This run uses the ASAP7 PDK with modified .lib files. The gates' delay, capacitance and power values were changed, so the results differ from those of the original ASAP7. The other PDK files (.lef, .gds, wire RC) are unchanged.

==> src/rtl/mmio_uart_tx.sv <==
// mmio_uart_tx: memory-mapped 8N1 UART transmitter with a TX FIFO and status window
module mmio_uart_tx #(
    parameter logic [31:0] BASE_ADDR    = 32'hFFFF_0000,
    parameter int          CLKS_PER_BIT = 868,
    parameter int          FIFO_DEPTH   = 8
) (
    input  logic        i_clk,
    input  logic        i_reset,
    input  logic [31:0] i_addr,
    input  logic [31:0] i_wdata,
    input  logic        i_we,
    output logic        o_sel,
    output logic [31:0] o_rdata,
    output logic        o_tx,
    output logic        o_tx_empty
);
    localparam int AW = $clog2(FIFO_DEPTH);
    localparam int CW = $clog2(CLKS_PER_BIT);

    typedef enum logic [1:0] {IDLE, START, DATA, STOP} state_t;

    state_t        state_q, state_d;
    logic [AW-1:0] rd_q, rd_d, wr_q, wr_d;
    logic [AW:0]   count_q, count_d;
    logic [CW-1:0] baud_q, baud_d;
    logic [2:0]    bit_idx_q, bit_idx_d;
    logic [7:0]    shift_q, shift_d;
    logic          tx_q, tx_d;
    logic          ovf_q, ovf_d;
    logic [7:0]    mem_q [FIFO_DEPTH];

    logic is_stat, full, pop, push_req, push, w1c, baud_end;
    logic unused_bits;

    assign o_sel       = i_addr[31:3] == BASE_ADDR[31:3];
    assign is_stat     = i_addr[2];
    assign full        = count_q == (AW+1)'(FIFO_DEPTH);
    assign pop         = state_q == IDLE && count_q != '0;
    assign push_req    = o_sel && !is_stat && i_we;
    assign push        = push_req && (!full || pop);
    assign w1c         = o_sel && is_stat && i_we && i_wdata[3];
    assign baud_end    = baud_q == CW'(CLKS_PER_BIT - 1);
    assign o_tx        = tx_q;
    assign o_tx_empty  = count_q == '0 && state_q == IDLE;
    assign o_rdata     = (o_sel && is_stat)
                       ? {16'h0, 8'(count_q), 4'h0, ovf_q, state_q != IDLE, count_q == '0, full}
                       : 32'h0;
    assign unused_bits = ^{i_addr[1:0], i_wdata[31:8], i_wdata[2:0]};

    // Next-state for FIFO bookkeeping, overflow flag and the serial bit engine
    always_comb begin
        wr_d      = push ? wr_q + 1'b1 : wr_q;
        rd_d      = pop ? rd_q + 1'b1 : rd_q;
        count_d   = count_q + (AW+1)'(push) - (AW+1)'(pop);
        ovf_d     = (push_req && !push) ? 1'b1 : (w1c ? 1'b0 : ovf_q);
        state_d   = state_q;
        baud_d    = baud_end ? '0 : baud_q + 1'b1;
        bit_idx_d = bit_idx_q;
        shift_d   = shift_q;
        case (state_q)
            IDLE: begin
                baud_d = '0;
                if (pop) begin
                    state_d   = START;
                    shift_d   = mem_q[rd_q];
                    bit_idx_d = '0;
                end
            end
            START: if (baud_end) state_d = DATA;
            DATA: if (baud_end) begin
                if (bit_idx_q == 3'd7) state_d = STOP;
                else begin
                    shift_d   = shift_q >> 1;
                    bit_idx_d = bit_idx_q + 1'b1;
                end
            end
            default: if (baud_end) state_d = IDLE;
        endcase
        tx_d = (state_d == START) ? 1'b0 : (state_d == DATA) ? shift_d[0] : 1'b1;
    end

    // State registers; reset discards any partial frame and queued bytes
    always_ff @(posedge i_clk or posedge i_reset) begin
        if (i_reset) begin
            state_q   <= IDLE;
            rd_q      <= '0;
            wr_q      <= '0;
            count_q   <= '0;
            baud_q    <= '0;
            bit_idx_q <= '0;
            shift_q   <= '0;
            tx_q      <= 1'b1;
            ovf_q     <= 1'b0;
        end else begin
            state_q   <= state_d;
            rd_q      <= rd_d;
            wr_q      <= wr_d;
            count_q   <= count_d;
            baud_q    <= baud_d;
            bit_idx_q <= bit_idx_d;
            shift_q   <= shift_d;
            tx_q      <= tx_d;
            ovf_q     <= ovf_d;
        end
    end

    // FIFO storage needs no reset; the pointers and count define validity
    always_ff @(posedge i_clk) begin
        if (push) mem_q[wr_q] <= i_wdata[7:0];
    end
endmodule

==> config.mk <==
export PLATFORM = asap7
export DESIGN_NAME = mmio_uart_tx
export DESIGN_NICKNAME = d
export VERILOG_FILES = /design/src/rtl/mmio_uart_tx.sv
export SDC_FILE = /design/constraint.sdc
export NUM_CORES = 1
export LEC_CHECK = 0
export ABC_AREA = 1
export BC_NLDM_LIB_FILES = /design/modified/asap7sc7p5t_AO_RVT_FF_nldm_211120.lib /design/modified/asap7sc7p5t_INVBUF_RVT_FF_nldm_220122.lib /design/modified/asap7sc7p5t_OA_RVT_FF_nldm_211120.lib /design/modified/asap7sc7p5t_SIMPLE_RVT_FF_nldm_211120.lib /design/modified/asap7sc7p5t_SEQ_RVT_FF_nldm_220123.lib
export BUFFER_PORTS_ARGS = -buffer_cell BUFx4_ASAP7_75t_R
export CORE_AREA = 1 1 14.4 14.6
export CORNER = BC
export DETAILED_ROUTE_END_ITERATION = 7
export DIE_AREA = 0 0 15.4 15.6
export GPL_TIMING_DRIVEN = 0
export PLACE_DENSITY_LB_ADDON = 0.12
export SYNTH_ARGS = -nofsm -noshare
export SYNTH_HDL_FRONTEND = slang
export SYNTH_SLANG_ARGS = --single-unit
==> constraint.sdc <==
# times in ps, capacitances in fF
create_clock -name i_clk -period 480 [get_ports i_clk]
set_input_delay 72 -clock i_clk [delete_from_list [all_inputs] [get_ports i_clk]]
set_output_delay 72 -clock i_clk [all_outputs]
set_load 1 [all_outputs]
==> asap7_excerpts/config.mk <==
# From asap7/config.mk (excerpt)
# The design's config.mk overrides what is set with ?=.
export DONT_USE_CELLS          = *x1p*_ASAP7* *xp*_ASAP7*
export DONT_USE_CELLS          += SDF* ICG*
export IO_PLACER_H             ?= M4
export IO_PLACER_V             ?= M5
export MIN_ROUTING_LAYER       ?= M2
export MIN_CLK_ROUTING_LAYER   ?= M4
export MAX_ROUTING_LAYER       ?= M7
==> asap7_excerpts/tech.lef <==
# From asap7/lef/asap7_tech_1x_201209.lef (excerpt)
LAYER M1
  TYPE ROUTING ;
  DIRECTION VERTICAL ;
  PITCH 0.036 ;
  WIDTH 0.018 ;
END M1
LAYER M2
  TYPE ROUTING ;
  DIRECTION HORIZONTAL ;
  WIDTH 0.018 ;
  PITCH 0.045 0.036 ;
END M2
LAYER M3
  TYPE ROUTING ;
  DIRECTION VERTICAL ;
  PITCH 0.036 ;
  WIDTH 0.018 ;
END M3
LAYER M4
  TYPE ROUTING ;
  DIRECTION HORIZONTAL ;
  PITCH 0.048 ;
  WIDTH 0.024 ;
END M4
LAYER M5
  TYPE ROUTING ;
  DIRECTION VERTICAL ;
  PITCH 0.048 ;
  WIDTH 0.024 ;
END M5
LAYER M6
  TYPE ROUTING ;
  DIRECTION HORIZONTAL ;
  PITCH 0.064 ;
  WIDTH 0.032 ;
END M6
LAYER M7
  TYPE ROUTING ;
  DIRECTION VERTICAL ;
  PITCH 0.064 ;
  WIDTH 0.032 ;
  TYPE ROUTING ;
  DIRECTION VERTICAL ;
END M7
# From asap7/lef/asap7sc7p5t_28_R_1x_220121a.lef (excerpt)
SITE asap7sc7p5t
  CLASS CORE ;
  SIZE 0.054 BY 0.270 ;
END asap7sc7p5t
==> asap7_excerpts/setRC.tcl <==
# From asap7/setRC.tcl (excerpt)
# Resistance in kohm and capacitance in fF, per um of wire. Final timing uses extracted values instead.
set_layer_rc -layer M2 -resistance 4.62311E-02 -capacitance 1.84542E-01
set_layer_rc -layer M3 -resistance 3.63251E-02 -capacitance 1.53955E-01
set_layer_rc -layer M4 -resistance 2.03083E-02 -capacitance 1.89434E-01
set_layer_rc -layer M5 -resistance 1.93005E-02 -capacitance 1.71593E-01
set_layer_rc -layer M6 -resistance 1.18619E-02 -capacitance 1.76146E-01
set_layer_rc -layer M7 -resistance 1.25311E-02 -capacitance 1.47030E-01
set_wire_rc -signal -resistance 3.23151E-02 -capacitance 1.73323E-01
set_wire_rc -clock -resistance 5.13971E-02 -capacitance 1.44549E-01
==> asap7_excerpts/modified/cells.lib <==
/* modified .lib (not the original values) */
/* An excerpt, not the whole library; the values are the modified ones that the flow read. Cells:
   for some kinds of gate, the type with the most total area after synthesis of run 1. It also
   covers part of the worst setup path after synthesis of run 1. Some of that path's arcs have their
   delay table, with only the index points near the path's slews and loads. Further tables are
   examples, with their first few index points only. All files have the units and conditions of the
   first. Other cells, attributes and tables are omitted. */
/* /design/modified/asap7sc7p5t_AO_RVT_FF_nldm_211120.lib (modified) */
library (asap7sc7p5t_AO_RVT_FF_nldm_211120) {
  delay_model : table_lookup;
  capacitive_load_unit (1,ff);
  leakage_power_unit : "1pW";
  time_unit : "1ps";
  voltage_unit : "1V";
  input_threshold_pct_fall : 50;
  input_threshold_pct_rise : 50;
  nom_voltage : 0.77;
  output_threshold_pct_fall : 50;
  output_threshold_pct_rise : 50;
  slew_lower_threshold_pct_fall : 10;
  slew_lower_threshold_pct_rise : 10;
  slew_upper_threshold_pct_fall : 90;
  slew_upper_threshold_pct_rise : 90;
  lu_table_template (delay_template_7x7_x1) {
    variable_1 : input_net_transition;
    variable_2 : total_output_net_capacitance;
  }
  power_lut_template (power_template_7x7_x1) {
    variable_1 : input_transition_time;
    variable_2 : total_output_net_capacitance;
  }
  cell (AO21x1_ASAP7_75t_R) {
    area : 0.08748;
    leakage_power () {
      value : 43.468;
    }
    pin (Y) {
      direction : output;
      function : "(A1 * A2) + (B)";
      timing () {
        related_pin : "A1";
        timing_sense : positive_unate;
        timing_type : combinational;
        cell_rise (delay_template_7x7_x1) {
          index_1 ("5, 10, 20");
          index_2 ("0.72, 1.44");
          values ( \
            "9.8444, 11.6605", \
            "10.5454, 12.3644", \
            "11.7059, 13.5582" \
          );
        }
      }
      internal_power () {
        related_pin : "B";
        when : "(!A1 * !A2)";
        rise_power (power_template_7x7_x1) {
          index_1 ("5, 10");
          index_2 ("0.72, 1.44");
          values ( \
            "0.201792, 0.211285", \
            "0.192103, 0.199914" \
          );
        }
      }
    }
    pin (A1) {
      direction : input;
      capacitance : 0.527007;
    }
    pin (A2) {
      direction : input;
      capacitance : 0.539047;
    }
    pin (B) {
      direction : input;
      capacitance : 0.539294;
    }
  }
}
/* /design/modified/asap7sc7p5t_INVBUF_RVT_FF_nldm_220122.lib (modified) */
library (asap7sc7p5t_INVBUF_RVT_FF_nldm_211120) {
  lu_table_template (delay_template_7x7_x1) {
    variable_1 : input_net_transition;
    variable_2 : total_output_net_capacitance;
  }
  cell (BUFx2_ASAP7_75t_R) {
    area : 0.0729;
    leakage_power () {
      value : 46.9684;
    }
    pin (Y) {
      direction : output;
      function : "A";
      timing () {
        related_pin : "A";
        timing_sense : positive_unate;
        timing_type : combinational;
        cell_rise (delay_template_7x7_x1) {
          index_1 ("5, 10, 20");
          index_2 ("1.44, 2.88");
          values ( \
            "9.88141, 11.6623", \
            "11.0687, 12.8451", \
            "13.1729, 14.9382" \
          );
        }
      }
    }
    pin (A) {
      direction : input;
      capacitance : 0.392389;
    }
  }
  cell (INVx1_ASAP7_75t_R) {
    area : 0.04374;
    leakage_power () {
      value : 20.5482;
    }
    pin (Y) {
      direction : output;
      function : "!A";
      timing () {
        related_pin : "A";
        timing_sense : negative_unate;
        timing_type : combinational;
        cell_rise (delay_template_7x7_x1) {
          index_1 ("5, 10");
          index_2 ("0.72, 1.44, 2.88, 5.76, 11.52");
          values ( \
            "4.11845, 5.68443, 8.75088, 14.799, 26.8888", \
            "5.29046, 7.01793, 10.0706, 16.1502, 28.2156" \
          );
        }
      }
    }
    pin (A) {
      direction : input;
      capacitance : 0.526461;
    }
  }
}
/* /design/modified/asap7sc7p5t_OA_RVT_FF_nldm_211120.lib (modified) */
library (asap7sc7p5t_OA_RVT_FF_nldm_211120) {
  lu_table_template (delay_template_7x7_x1) {
    variable_1 : input_net_transition;
    variable_2 : total_output_net_capacitance;
  }
  cell (OA21x2_ASAP7_75t_R) {
    area : 0.10206;
    leakage_power () {
      value : 62.7483;
    }
    pin (Y) {
      direction : output;
      function : "(A1 * B) + (A2 * B)";
      timing () {
        related_pin : "A1";
        timing_sense : positive_unate;
        timing_type : combinational;
        cell_rise (delay_template_7x7_x1) {
          index_1 ("5, 10");
          index_2 ("1.44, 2.88");
          values ( \
            "11.9929, 13.9333", \
            "13.1135, 15.0544" \
          );
        }
      }
    }
    pin (A1) {
      direction : input;
      capacitance : 0.525603;
    }
    pin (A2) {
      direction : input;
      capacitance : 0.551216;
    }
    pin (B) {
      direction : input;
      capacitance : 0.540873;
    }
  }
}
/* /design/modified/asap7sc7p5t_SIMPLE_RVT_FF_nldm_211120.lib (modified) */
library (asap7sc7p5t_SIMPLE_RVT_FF_nldm_250407) {
  lu_table_template (delay_template_7x7) {
    variable_1 : input_net_transition;
    variable_2 : total_output_net_capacitance;
  }
  power_lut_template (power_template_7x7) {
    variable_1 : input_transition_time;
    variable_2 : total_output_net_capacitance;
  }
  cell (AND2x2_ASAP7_75t_R) {
    area : 0.08748;
    pin (Y) {
      direction : output;
      function : "(A * B)";
      timing () {
        related_pin : "A";
        timing_sense : positive_unate;
        timing_type : combinational;
        cell_fall (delay_template_7x7) {
          index_1 ("20, 40");
          index_2 ("1.44, 2.88, 5.76");
          values ( \
            "22.3917, 24.9426, 29.2862", \
            "28.3422, 31.0056, 35.4438" \
          );
        }
      }
    }
    pin (A) {
      direction : input;
      capacitance : 0.407179;
    }
    pin (B) {
      direction : input;
      capacitance : 0.415448;
    }
  }
  cell (AND3x1_ASAP7_75t_R) {
    area : 0.08748;
    cell_leakage_power : 34.1756;
    leakage_power () {
      value : 34.1756;
    }
    pin (Y) {
      direction : output;
      function : "(A * B * C)";
    }
    pin (A) {
      direction : input;
      capacitance : 0.470392;
    }
    pin (B) {
      direction : input;
      capacitance : 0.440962;
    }
    pin (C) {
      direction : input;
      capacitance : 0.4647;
    }
  }
  cell (FAx1_ASAP7_75t_R) {
    area : 0.20412;
    cell_leakage_power : 55.2634;
    leakage_power () {
      value : 55.2634;
    }
    pin (CON) {
      direction : output;
      function : "(!A * !B) + (!A * !CI) + (!B * !CI)";
      timing () {
        related_pin : "A";
        timing_sense : negative_unate;
        timing_type : combinational;
        cell_rise (delay_template_7x7) {
          index_1 ("5, 10");
          index_2 ("0.72, 1.44");
          values ( \
            "14.6079, 18.539", \
            "16.0164, 19.9607" \
          );
        }
      }
    }
    pin (SN) {
      direction : output;
      function : "(A * B * !CI) + (A * !B * CI) + (!A * B * CI) + (!A * !B * !CI)";
    }
    pin (A) {
      direction : input;
      capacitance : 1.92068;
    }
    pin (B) {
      direction : input;
      capacitance : 2.10746;
    }
    pin (CI) {
      direction : input;
      capacitance : 1.55221;
    }
  }
  cell (NAND2x1_ASAP7_75t_R) {
    area : 0.08748;
    cell_leakage_power : 52.5764;
    leakage_power () {
      value : 52.5764;
    }
    pin (Y) {
      direction : output;
      function : "(!A) + (!B)";
      timing () {
        related_pin : "A";
        timing_sense : negative_unate;
        timing_type : combinational;
        cell_rise (delay_template_7x7) {
          index_1 ("5, 10");
          index_2 ("1.44, 2.88, 5.76");
          values ( \
            "9.95234, 13.9223, 21.721", \
            "11.6364, 15.6333, 23.4608" \
          );
        }
      }
      timing () {
        related_pin : "B";
        timing_sense : negative_unate;
        timing_type : combinational;
        cell_rise (delay_template_7x7) {
          index_1 ("5, 10");
          index_2 ("0.72, 1.44");
          values ( \
            "6.3542, 8.47833", \
            "7.95995, 10.1147" \
          );
        }
      }
    }
    pin (A) {
      direction : input;
      capacitance : 0.992662;
    }
    pin (B) {
      direction : input;
      capacitance : 0.994106;
    }
  }
  cell (NOR2x1_ASAP7_75t_R) {
    area : 0.08748;
    cell_leakage_power : 28.4412;
    leakage_power () {
      value : 28.4412;
    }
    pin (Y) {
      direction : output;
      function : "(!A * !B)";
      timing () {
        related_pin : "B";
        timing_sense : negative_unate;
        timing_type : combinational;
        cell_fall (delay_template_7x7) {
          index_1 ("5, 10, 20");
          index_2 ("0.72, 1.44");
          values ( \
            "4.1505, 5.46335", \
            "5.10749, 6.53207", \
            "6.34341, 8.22708" \
          );
        }
      }
      internal_power () {
        related_pin : "B";
        rise_power (power_template_7x7) {
          index_1 ("5, 10, 20");
          index_2 ("0.72, 1.44");
          values ( \
            "1.03152, 1.05535", \
            "1.00501, 1.02478", \
            "1.00033, 1.01036" \
          );
        }
      }
    }
    pin (A) {
      direction : input;
      capacitance : 0.969602;
    }
    pin (B) {
      direction : input;
      capacitance : 0.982729;
    }
  }
  cell (OR4x1_ASAP7_75t_R) {
    area : 0.10206;
    cell_leakage_power : 37.5596;
    leakage_power () {
      value : 37.5596;
    }
    pin (Y) {
      direction : output;
      function : "(A) + (B) + (C) + (D)";
      timing () {
        related_pin : "A";
        timing_sense : positive_unate;
        timing_type : combinational;
        cell_rise (delay_template_7x7) {
          index_1 ("5, 10");
          index_2 ("0.72, 1.44");
          values ( \
            "6.64561, 8.01775", \
            "7.59515, 8.96894" \
          );
        }
      }
    }
    pin (A) {
      direction : input;
      capacitance : 0.571529;
    }
    pin (B) {
      direction : input;
      capacitance : 0.533871;
    }
    pin (C) {
      direction : input;
      capacitance : 0.532731;
    }
    pin (D) {
      direction : input;
      capacitance : 0.548485;
    }
  }
  cell (TIEHIx1_ASAP7_75t_R) {
    area : 0.04374;
    cell_leakage_power : 0.510259;
    leakage_power () {
      value : 0.510259;
    }
    pin (H) {
      direction : output;
      function : "1";
    }
  }
  cell (XOR2x2_ASAP7_75t_R) {
    area : 0.16038;
    cell_leakage_power : 121.444;
    leakage_power () {
      value : 121.444;
    }
    pin (Y) {
      direction : output;
      function : "(A * !B) + (!A * B)";
      timing () {
        related_pin : "A";
        timing_sense : non_unate;
        timing_type : combinational;
        cell_rise (delay_template_7x7) {
          index_1 ("5, 10");
          index_2 ("1.44, 2.88, 5.76");
          values ( \
            "27.461, 30.5343, 35.7661", \
            "29.2053, 32.2836, 37.5143" \
          );
        }
      }
    }
    pin (A) {
      direction : input;
      capacitance : 0.816577;
    }
    pin (B) {
      direction : input;
      capacitance : 0.887027;
    }
  }
}
/* /design/modified/asap7sc7p5t_SEQ_RVT_FF_nldm_220123.lib (modified) */
library (asap7sc7p5t_SEQ_RVT_FF_nldm_220123) {
  lu_table_template (delay_template_7x7) {
    variable_1 : input_net_transition;
    variable_2 : total_output_net_capacitance;
  }
  power_lut_template (passive_power_template_7x1) {
    variable_1 : input_transition_time;
  }
  cell (DFFHQNx1_ASAP7_75t_R) {
    area : 0.2916;
    leakage_power () {
      value : 67.8141;
    }
    pin (QN) {
      direction : output;
      function : "IQN";
      timing () {
        related_pin : "CLK";
        timing_sense : non_unate;
        timing_type : rising_edge;
        cell_rise (delay_template_7x7) {
          index_1 ("5, 10, 20");
          index_2 ("0.72, 1.44");
          values ( \
            "23.6284, 25.9603", \
            "24.7295, 27.0335", \
            "26.5242, 28.8575" \
          );
        }
      }
    }
    pin (CLK) {
      direction : input;
      capacitance : 0.386287;
      internal_power () {
        when : "(!D * !QN)";
        fall_power (passive_power_template_7x1) {
          index_1 ("5, 10, 20");
          values ( \
            "0.905123, 0.897817, 0.891314" \
          );
        }
      }
    }
    pin (D) {
      direction : input;
      capacitance : 0.459799;
    }
    ff (IQN,IQNN) {
      clocked_on : "CLK";
      next_state : "!D";
    }
  }
}
# results with the modified .lib
Word level (Yosys, flattened, before mapping)
Memory sizes are Yosys's and may differ from the RTL's.
Index checks and enable logic that the tools add are counted.
W data, S select, Z words.

word-level totals
  bits in registers = 35
  RAM bits = 64
  word-level logic and storage cells = 71
  memories = 1

memories
  memory  depth  bits a word  read ports  clocked after Yosys merged registers in  wr ports  line  RTL
  mem_q   8      8            1           0                                        1         30    logic [7:0] mem_q [FIFO_DEPTH];

operators by class
  add/sub/neg operators = 6
  eq/ne operators = 11
  multiplexer cells = 23
  reduce and logical (&&, ||, !) cells = 20

operator list
  kind                     number
  $eq A29 B29 Y1 const B   1
  $mux W8                  3
  $mux W10                 2
  $pmux W8 S2              1
  $mux W12                 1
  $add A10 B1 Y10 const B  1
  $eq A10 B10 Y1 const B   1
  $mux W2                  5
  $add A3 B1 Y3 const B    3
  $logic_and A1 B1 Y1      9
  $mux W3                  3
  $mux W1                  6
  $ne A2 B2 Y1 const B     3
  $pmux W2 S3              1
  $pmux W3 S2              1
  $reduce_bool A2 Y1       3
  $add A4 B1 Y4            1
  $eq A2 B1 Y1 const B     2
  $eq A2 B2 Y1 const B     2
  $eq A4 B4 Y1 const B     1
  $logic_not A4 Y1         1
  $reduce_and A4 Y1        1
  $reduce_bool A4 Y1       1
  $sub A4 B1 Y4            1
  other kinds (4)          6

Logic depth before layout (Yosys ltp)
Gate-level depths: netlist of run 1.

  word-level depth = 7
  depth in mapped cells = 14

Worst setup path before layout of run 1
No wires, ideal clock.

  kind = input-to-output
  start point = input i_addr[18]
  end point = output o_rdata[0]
  arrival = 157.7 ps
  data required time = 408.0 ps
  path slack = 250.3 ps
  stages on the path = 9
  path buffers = 0
  cells stage by stage = INVx1 > NOR2x1 > NAND2x1 > NOR2x1 > NAND2x1 > NOR2x1 > AND2x2 > INVx1 > NOR2x1

between the ends
  longest elaborated chain between the ends = 3

ends and longest elaborated chain
  what                 line  RTL
  start, declared      9     input logic [31:0] i_addr,
  $eq A29 B29 Y1       35    assign o_sel = i_addr[31:3] == BASE_ADDR[31:3];
  named net o_sel      12    output logic o_sel,
  $logic_and A1 B1 Y1  45    assign o_rdata = (o_sel && is_stat)
  $mux W12             46    ? {16'h0, 8'(count_q), 4'h0, ovf_q, state_q != IDLE, count_q == '0, full}
  end, declared        13    output logic [31:0] o_rdata,

The timed path passes the listed nets, and every way through them passes these cells.

Final worst setup path of run 1
  start point = input i_addr[18]
  end point = output o_rdata[2]

between the ends
  longest elaborated chain between the ends = 3

ends and longest elaborated chain
  what                 line
  $eq A29 B29 Y1       35
  $logic_and A1 B1 Y1  45
  $mux W12             46

No other way between the ends.

The excerpt's cells in the synthesized netlist of run 1
instances and area
  library cell                   number  total area (um^2)
  DFFHQNx1                       64      18.662
  NOR2x1                         107     9.360
  AO21x1                         84      7.348
  INVx1                          95      4.155
  OA21x2                         31      3.164
  BUFx2                          43      3.135
  NAND2x1                        27      2.362
  AND3x1                         17      1.487
  XOR2x2                         7       1.123
  OR4x1                          7       0.714
  FAx1                           1       0.204
  AND2x2                         2       0.175
  TIEHIx1                        1       0.044
  types not in the excerpt (24)  145     27.381
  all cells                      631     79.315

Slew, load and delay along the worst setup path after synthesis of run 1
No wires, ideal clock.

start of the path
  kind = input-to-output
  arrival at the input port = 72.0 ps

arc by arc
  library cell  pins    transitions   slew at the input (ps)  fanout  load capacitance (fF)  cell delay (ps)  arrival at the output (ps)
  INVx1         A -> Y  fall -> rise  0.0                     1       0.98                   3.5              75.5
  NOR2x1        B -> Y  rise -> fall  5.3                     1       0.99                   4.7              80.2
  NAND2x1       B -> Y  fall -> rise  6.0                     1       0.98                   7.5              87.6
  NOR2x1        B -> Y  rise -> fall  11.3                    1       0.96                   5.8              93.4
  NAND2x1       A -> Y  fall -> rise  7.3                     3       1.90                   12.0             105.4
  NOR2x1        A -> Y  rise -> fall  16.9                    9       5.15                   15.3             120.7
  AND2x2        A -> Y  fall -> fall  22.0                    1       0.53                   21.4             142.1
  INVx1         A -> Y  fall -> rise  6.1                     3       2.95                   9.2              151.3
  NOR2x1        B -> Y  rise -> fall  15.4                    1       1.00                   6.4              157.7

end of the path
  arrival = 157.7 ps
  data required time = 408.0 ps
  path slack = 250.3 ps

# results with the modified .lib
==> results of run 1 <==
==> worst max-delay path by stage <==
stage,from,to,cells after the start
2_1_floorplan,i_addr[18],o_rdata[0],9
3_3_place_gp,i_addr[18],o_rdata[2],11
3_5_place_dp,i_addr[18],o_rdata[2],11
4_1_cts,i_addr[18],o_rdata[2],11
5_1_grt,i_addr[18],o_rdata[2],11
6_report,i_addr[18],o_rdata[2],11
==> cell usage in the layout (no fill, tap or decap), drive strengths merged, types with 2 or more instances in the layout <==
master	netlist	final
NOR2	114	114
BUF	46	106
INV	99	104
AO21	86	86
DFFHQN	64	64
DFFASRHQN	35	35
TIEHI	1	35
NAND2	33	33
OA21	31	31
OAI21	26	26
TIELO	1	24
AOI21	21	21
AND3	17	17
AO221	13	13
AOI221	8	8
OR4	7	7
XOR2	7	7
OR2	6	6
NOR3	3	3
OR3	2	2
OR5	2	2
OA211	2	2
AND2	2	2
==> layer usage <==
metal / track usage (%) / up-vias / wire, µm
M1: - / 2203 / -
M2: 19.0 / 2993 / 649
M3: 16.8 / 276 / 794
M4: 2.17 / 67 / 116
M5: 2.63 / 0 / 66
M6: 0 / 0 / 0
M7: 0 / - / 0
==> metrics by stage <==
stage               instance area (µm²)  hold WS [ps]  cells  util (%)
floorplan                          81.8          24.4    688         -
global placement                   89.8          25.6    838      49.9
detailed placement                 89.8          25.8    838      49.9
CTS                                91.6          25.9    854      50.9
global route                       91.6          27.4    854      50.9
finish                             91.6          25.8    854      50.9
==> cells by family after synthesis <==
group	count (synthesis)	synth area share [%]
AOI/OAI and AO/OA	188	25.3
and+or+nand+nor	188	22.5
buffers and inverters	145	9.98
DFF	99	40.3
xor gates and xnor gates	8	1.62
other	2	0.110
adders and majority gates	1	0.257
==> cell type report <==
| cell class | instances | area, µm² | share of cell area (%) |
|---|---|---|---|
| sequential | 99 | 31.9 | 34.9 |
| clock buffer | 10 | 0.991 | 1.08 |
| timing repair buffer | 50 | 5.10 | 5.57 |
| clock inverter | 6 | 0.787 | 0.859 |
| tap | 100 | 2.92 | 3.18 |
| multi-input combinational | 385 | 39.4 | 43.0 |
| inverter | 99 | 4.46 | 4.87 |
| tie | 59 | 2.58 | 2.82 |
| buffer | 46 | 3.46 | 3.77 |
==> critical path, delay by kind of cell <==
| kind | cells | cell delay, ps |
|---|---|---|
| buf+inv | 4 | 42 |
| simple gates | 7 | 77 |
==> state kept, by name, summed over array words and instances, names as in the netlist <==
signal / flops
state_q: 2
shift_q: 8
count_q: 4
mem_q: 64
baud_q: 10
wr_q: 3
ovf_q: 1
bit_idx_q: 3
o_tx: 1
rd_q: 3
==> power breakdown <==
| group | internal, µW | switching (µW) |
|---|---|---|
| Clock | 84.4 | 92.1 |
| Combinational | 23.9 | 17.5 |
| Sequential | 339 | 0.000485 |
| Total | 447 | 110 |
==> Yosys cell counts, drive strengths merged <==
cell,instances,share of area (%)
AND2,2,0.22
AND3,17,1.9
AND5,1,0.15
AO21,86,9.5
AO221,13,2.4
AO32,1,0.15
AOI21,21,3.1
AOI221,8,2.1
BUF,46,4.4
DFFASRHQN,35,17
DFFHQN,64,24
FA,1,0.26
INV,99,5.6
NAND2,33,4.1
NAND3,1,0.20
NOR2,114,13
NOR3,3,0.77
OA21,31,4.0
OA211,2,0.29
OAI21,26,3.8
OR2,6,0.66
OR3,2,0.22
OR4,7,0.90
OR5,2,0.29
TIEHI,1,0.055
TIELO,1,0.055
XNOR2,1,0.20
XOR2,7,1.4
==> flow_metrics.tcl, run 1 <==
set metrics [dict create \
    postCtsSetupBuffers 0 \
    timing.fmax_ghz 3.78 \
    clk_latency_ps 36 \
    cp_common_cell "NOR2x1" \
    syn_inst 631 \
    grt_overflow_total 0 \
    p_leak_uw 0.0306 \
    n_antenna_cell 0 \
    tns_ps 0 \
    synth-seq-cells 99 \
    die_h_um 15.6 \
    syn_area_um2 79.3 \
    holdCritPathClass "flip-flop to flip-flop" \
    grt_pass1_vias 5228 \
    hold_start "shift_q[7]" \
    drive_above_1_share_pct 24.0 \
    end_kind "output port" \
    crit_fanout 9 \
    finClkSkew_ps 2.58 \
    max-vdd-ir-drop_uv 1800 \
    cts_tree "done" \
    fin_ws_ps 216 \
    syn_avg_cell_area_um2 0.126 \
    clkSlewWorstSetupHoldPaths_ps 14 \
    io_pins 102 \
    core_area_um2 180 \
    cts_root_buf "BUFx4" \
    period_share_pct 55.1 \
    row_count 50 \
    hold_viol_final 0 \
    final_antenna_net_count 0 \
    fin_crit_ps 264 \
    rrSetupSlack_ps 275 \
    htreeDepth 3 \
    grt.total_usage_pct 8.32 \
    max-cap-violations 0 \
    detail_route.first_pass.iterations 4 \
    vias 5539 \
    rr_startpoint "state_q[0]" \
    worstMarginPinSlew_ps 151 \
    whs_endpoint "shift_q[7]" \
    ys_warn_count 1 \
    synth_cell_types 37 \
    gp_routability_congestion 0.583 \
    critPathRequiredTime_ps 408 \
    timing.hold.worst_path_depth 1 \
    start_util_pct 44.0 \
    clockBufferDepth 2 \
    area_growth_pct 15.5 \
    vias_per_cell 6.49 \
    critPathLaunchType "input pin" \
    rsz0062_at_grt "false" \
    routedWlPerCell_um 1.91 \
    die_width_um 15.4 \
    cts_sinks 99 \
    setup_viol 0 \
    rr_worst_depth 8 \
    path_class "input pin to output port" \
    yosysSeqAreaShare_pct 40.3 \
    initialDrtViolationCount 118 \
    cpMaxStageDelayCell "AND2x2" \
    drv_slew 0 \
    grt_max_degree 36 \
    ctsHoldBuffers 0 \
    slowest_delay_ps 22 \
    fin_total_pwr_uw 557 \
    cellPowerDensity_mw_per_mm2 6080 \
    r2r-end "count_q[2]" \
    ctsResizeCount 0 \
    grt_first_pass_wirelength_um 2570 \
    crit_chain "BUFx4, INVx1, NOR2x1, NAND2x1, NOR2x1, NAND2x1, NOR2x1, AND2x2, INVx1, NOR2x1, BUFx4" \
    die_area_um2 240 \
    drc 0 \
    port-buffer-count 50 \
    drt_wl_total_um 1630 \
    nets 817 \
    status "finished, final reports clean" \
    arrival_ps 192 \
    cts_made_buffers 9 \
    fillers 1002 \
    relSlewSlack_pct 52.7 \
    dpl.hpwl_um 1250 \
    place_ws_ps 216 \
]
Power figures use the tool's default switching activity.
==> run 2: changes to the inputs <==
- ABC_AREA: 1 -> 0
- CORE_AREA: 1 1 14.4 14.6 -> 1 1 14.5 14.7
- DIE_AREA: 0 0 15.4 15.6 -> 0 0 15.5 15.7
- clock period: 480 -> 250 ps (I/O delays scaled with it)
# results with the modified .lib
==> run 2 against run 1 <==
- hold slack worse by 5.9 ps
- count of clock-buffer cells in the layout up 1
- cell count down 3.9%
- critical path depth down 3
- global-route usage about the same
- routed wire length up 0.25%
- first-iteration DRC count up 14%
- highest routed layer unchanged
==> flow_metrics.tcl, run 2 <==
set metrics [dict create \
    ys_top_cells_by_area "DFFHQNx1 23%, DFFASRHQNx1 17%, OAI21x1 8.6%" \
    ys_warn_count 1 \
    drive_above_1_share_pct 38.0 \
    path_class "flip-flop to flip-flop" \
    rsz0062_at_grt "false" \
    die_h_um 15.7 \
    setup_viol 0 \
    clk_latency_ps 35 \
    final_common_cell "OA21x2" \
    row_count 50 \
    p_comb_share_pct 5.5 \
    timing.fmax_ghz 4.39 \
    gp_routability_congestion 0.547 \
    yosysMostFrequentCell "OA21x2" \
    die_width_um 15.5 \
    drt_wl_total_um 1630 \
    yosysTopAreaCell "DFFHQNx1" \
    postCtsSetupBuffers 0 \
    vias_per_cell 6.83 \
    grt.total_usage_pct 8.35 \
    swShare_pct 17.4 \
    drv_slew 0 \
    p_leak_uw 0.0338 \
    clkSlewWorstSetupHoldPaths_ps 15 \
    crit_fanout 7 \
    clockBufferDepth 2 \
    dpl.hpwl_um 1220 \
    htreeDepth 3 \
    synthArstFlopShare_pct 35.4 \
    final_antenna_net_count 0 \
    port-buffer-count 43 \
    yosysSeqAreaShare_pct 39.9 \
    detail_route.first_pass.iterations 3 \
    holdCritPathClass "input pin to flip-flop" \
    synth_top_area_share_pct 23.3 \
    largest_reg_flops 64 \
    syn_inst 606 \
    ctsHoldBuffers 0 \
    grt_overflow_total 0 \
    grt_first_pass_wirelength_um 2580 \
    reg_top3 "mem_q x64, baud_q x10, shift_q x8" \
    fillers 976 \
    io_pins 102 \
    power_frac_clock_pct 33.9 \
    routedWlPerCell_um 1.99 \
    cellPowerDensity_mw_per_mm2 11900 \
    grt_max_degree 36 \
    end_kind "flip-flop" \
    start_util_pct 44.1 \
    ys_top_cells_by_count "65 x OA21x2, 64 x DFFHQNx1, 62 x INVx1, 60 x BUFx2, 59 x OAI21x1" \
    cts_made_buffers 9 \
    syn_avg_cell_area_um2 0.132 \
    initialDrtViolationCount 134 \
    area_growth_pct 14.3 \
    final_cell_mix "65 x OA21x2, 64 x DFFHQNx1, 62 x INVx1" \
    ys.flop_type "DFFHQNx1" \
    max-cap-violations 0 \
    critPathLaunchType "flip-flop" \
    ctsResizeCount 0 \
    die_area_um2 243 \
    n_antenna_cell 0 \
    fin_total_pwr_uw 1090 \
    synth_cell_types 38 \
    grt_pass1_vias 5201 \
    tns_ps 0 \
    p_sw_uw 189 \
    cts_tree "done" \
    relSlewSlack_pct 55.9 \
    drc 0 \
    status "finished, final reports clean" \
    max-vdd-ir-drop_uv 4020 \
    cts_sinks 99 \
    arrival_ps 253 \
    p_seq_share_pct 60.6 \
    internal_power_uw 896 \
    vias 5610 \
    period_share_pct 91.2 \
    synth-seq-cells 99 \
    hold_viol_final 0 \
    nets 785 \
    worstMarginPinSlew_ps 141 \
    fin_crit_ps 228 \
    core_area_um2 182 \
    critPathRequiredTime_ps 275 \
    cts_root_buf "BUFx4" \
    regMostFlops "mem_q" \
    syn_area_um2 80.1 \
    finClkSkew_ps 2.20 \
]
-- run 2: worst max-delay path, cell delays in order (launching register included) --
cell and delay (ps):
DFFASRHQNx1 33, BUFx2 17, AND4x1 36, NOR2x1 16, AO32x1 24, AND2x2 19, FAx1 16, XNOR2x2 32
XNOR2x2 23
-- run 2: kinds of logic after synthesis --
logic type | synth area share (%)
xor+xnor | 2.06
flops | 39.9
fa+ha+maj | 0.255
buf+inv | 12.2
simple gates | 19.7
compound gates | 25.8
other cells | 0.109
-- run 2: per-layer routing --
metal / vias to the layer above / global-route usage [%] / routed length, µm
M6: 0 / 0 / 0
M1: 2188 / - / -
M5: 0 / 3.04 / 79
M2: 3087 / 18.7 / 643
M7: - / 0 / 0
M3: 264 / 16.9 / 809
M4: 71 / 1.97 / 99
-- run 2: final cells by class --
cell class / instances / area [µm²] / area share, %
plain buffers: 78 / 7.09 / 7.74
well taps: 100 / 2.92 / 3.19
tie cells: 59 / 2.58 / 2.82
flip-flops and latches: 99 / 31.9 / 34.9
clock buffers: 11 / 1.36 / 1.48
multi-input cells: 365 / 38.2 / 41.8
repair buffers: 43 / 4.39 / 4.80
inverters: 62 / 2.71 / 2.96
clock inverters: 4 / 0.306 / 0.335
-- run 2: path summary, 6_finish.rpt --
kind | endpoint | depth (start not counted) | from | slack (ps)
setup / recovery | count_q[2] | 8 | count_q[1] | 22
hold / removal | mem_q[4][7] | 2 | i_wdata[7] | 20
setup reg to reg | count_q[2] | 8 | count_q[1] | 22
hold reg to reg | bit_idx_q[2] | 1 | bit_idx_q[2] | 27
max in group asynchronous | o_tx | 2 | i_reset | 163
min in group asynchronous | wr_q[1] | 2 | i_reset | 45
-- run 2: metrics by stage --
step / utilization (%) / worst slack [ps] / instances / cell area [µm²] / hold slack (ps)
CTS: 50.4 / 20.4 / 821 / 91.5 / 18.9
floorplan: - / 20.0 / 663 / 82.6 / 25.1
finish: 50.4 / 22.1 / 821 / 91.5 / 19.9
global placement: 49.5 / 2.57 / 806 / 89.9 / 26.2
detailed placement: 49.5 / 0.845 / 806 / 89.9 / 26.6
global route: 50.4 / 12.7 / 821 / 91.5 / 18.3
-- run 2: power groups by stage --
stage | sequential [µW] | combinational, µW | clock [µW]
after floorplan | 680 | 30.5 | 0
after global placement | 680 | 58.7 | 0
after detailed placement | 680 | 59.1 | 0
after CTS | 658 | 59.2 | 371
after global routing | 657 | 63.0 | 386
final | 658 | 59.7 | 367
==> run 3: changes to the inputs <==
- CELL_PAD_IN_SITES_DETAIL_PLACEMENT: not set -> 0
- CELL_PAD_IN_SITES_GLOBAL_PLACEMENT: not set -> 1
# results with the modified .lib
==> run 3 against run 2 <==
- global-route usage decreased by 0.079 points
- largest cell class unchanged
- first-iteration DRC count is 15% lower
- count of clock-buffer cells in the layout is the same
- power is 4.1% lower
- cell count rose by 0.12%
==> flow_metrics.tcl, run 3 (same netlist as run 2, synthesis figures left out) <==
set metrics [dict create \
    grt_max_degree 36 \
    htreeDepth 3 \
    end_kind "flip-flop" \
    timing.hold.worst_path_depth 2 \
    detail_route.first_pass.iterations 4 \
    initialDrtViolationCount 114 \
    row_count 50 \
    arrival_ps 255 \
    drv_slew 0 \
    start_util_pct 44.1 \
    clkSlewWorstSetupHoldPaths_ps 14 \
    ctsResizeCount 0 \
    vias 5585 \
    fin_crit_ps 230 \
    final_antenna_net_count 0 \
    swShare_pct 17.9 \
    core_area_um2 182 \
    max-vdd-ir-drop_uv 3240 \
    largest_reg_flops 64 \
    grt_overflow_total 0 \
    port-buffer-count 43 \
    drc 0 \
    postCtsSetupBuffers 0 \
    cellPowerDensity_mw_per_mm2 11400 \
    final_core_util_pct 50.3 \
    period_share_pct 92.1 \
    regMostFlops "mem_q" \
    timing.fmax_ghz 4.34 \
    drive_above_1_share_pct 38.1 \
    reg_top3 "mem_q x64, baud_q x10, shift_q x8" \
    cts_made_buffers 9 \
    die_area_um2 243 \
    routedWlPerCell_um 1.98 \
    hold_viol_final 0 \
    rsz0062_at_grt "false" \
    max-cap-violations 0 \
    p_sw_uw 187 \
    clk_latency_ps 36 \
    grt.total_usage_pct 8.27 \
    drt_wl_total_um 1630 \
    holdCritPathClass "input pin to flip-flop" \
    n_antenna_cell 0 \
    worstMarginPinSlew_ps 143 \
    clockBufferDepth 2 \
    finClkSkew_ps 2.78 \
    fin_hold_ws_ps 20.0 \
    relSlewSlack_pct 55.3 \
    dpl.hpwl_um 1230 \
    power_frac_clock_pct 31.0 \
    tns_ps 0 \
    rr_worst_depth 8 \
    area_growth_pct 14.1 \
    die_h_um 15.7 \
    p_leak_uw 0.0337 \
    cts_sinks 99 \
    nets 785 \
    vias_per_cell 6.79 \
    cts_root_buf "BUFx4" \
    internal_power_uw 854 \
    ctsHoldBuffers 0 \
    setup_viol 0 \
    cts_tree "done" \
    critPathLaunchType "flip-flop" \
    final_common_cell "OA21x2" \
    final_cell_mix "65 x OA21x2, 64 x DFFHQNx1, 62 x INVx1" \
    p_seq_share_pct 63.3 \
    grt_first_pass_wirelength_um 2580 \
    status "finished, final reports clean" \
    die_width_um 15.5 \
    grt_pass1_vias 5231 \
    critPathRequiredTime_ps 275 \
    crit_fanout 7 \
    p_comb_share_pct 5.7 \
    path_class "flip-flop to flip-flop" \
    io_pins 102 \
    gp_routability_congestion 0.562 \
    fin_total_pwr_uw 1040 \
]
## run 3: changes by cell type in the layout (fill, tap and decap cells not counted), sizes merged
| cell | delta |
|---|---|
| INV | +1 |
## run 3: critical path: stages, from the launching register on
cell	delay [ps]
DFFASRHQNx1	33
BUFx2	17
AND4x1	37
NOR2x1	16
AO32x1	24
AND2x2	19
FAx1	17
XNOR2x2	33
XNOR2x2	23
## run 3: area by class of cell
| type | count | area (µm²) |
|---|---|---|
| clock inverters | 5 | 0.350 |
| tie cells | 59 | 2.58 |
| repair buffers | 43 | 4.39 |
| flip-flops and latches | 99 | 31.9 |
| inverters | 62 | 2.71 |
| clock buffers | 11 | 1.11 |
| multi-input cells | 365 | 38.2 |
| well taps | 100 | 2.92 |
| fillers | 983 | 90.2 |
| plain buffers | 78 | 7.09 |
## run 3: worst paths after layout
| path | startpoint | to | slack (ps) |
|---|---|---|---|
| worst max register to register | count_q[1] | count_q[2] | 20 |
| worst min-delay path | i_wdata[7] | mem_q[4][7] | 20 |
| worst min register to register | bit_idx_q[2] | bit_idx_q[2] | 26 |
| worst max-delay path | count_q[1] | count_q[2] | 20 |
| max in group asynchronous | i_reset | o_tx | 164 |
| min in group asynchronous | i_reset | wr_q[0] | 45 |
## run 3: stage by stage
step	worst slack, ps	cells	instance area (µm²)
6_report	19.7	822	91.3
5_1_grt	11.5	822	91.3
4_1_cts	19.0	822	91.3
3_5_place_dp	0.648	806	89.9
3_3_place_gp	2.23	806	89.9
2_1_floorplan	20.0	663	82.6
## run 3: per-layer routing
metal	GRT usage, %	wire [µm]
M7	0	0
M6	0	0
M5	2.90	73
M4	1.68	107
M3	17.1	808
M2	18.4	637
## run 3: power groups by stage
| stage | logic, µW | registers [µW] | clock network (µW) |
|---|---|---|---|
| final | 59.7 | 658 | 322 |
| after global routing | 62.7 | 657 | 342 |
| after CTS | 59.3 | 658 | 327 |
| after detailed placement | 59.2 | 680 | 0 |
| after global placement | 58.9 | 680 | 0 |
| after floorplan | 30.5 | 680 | 0 |
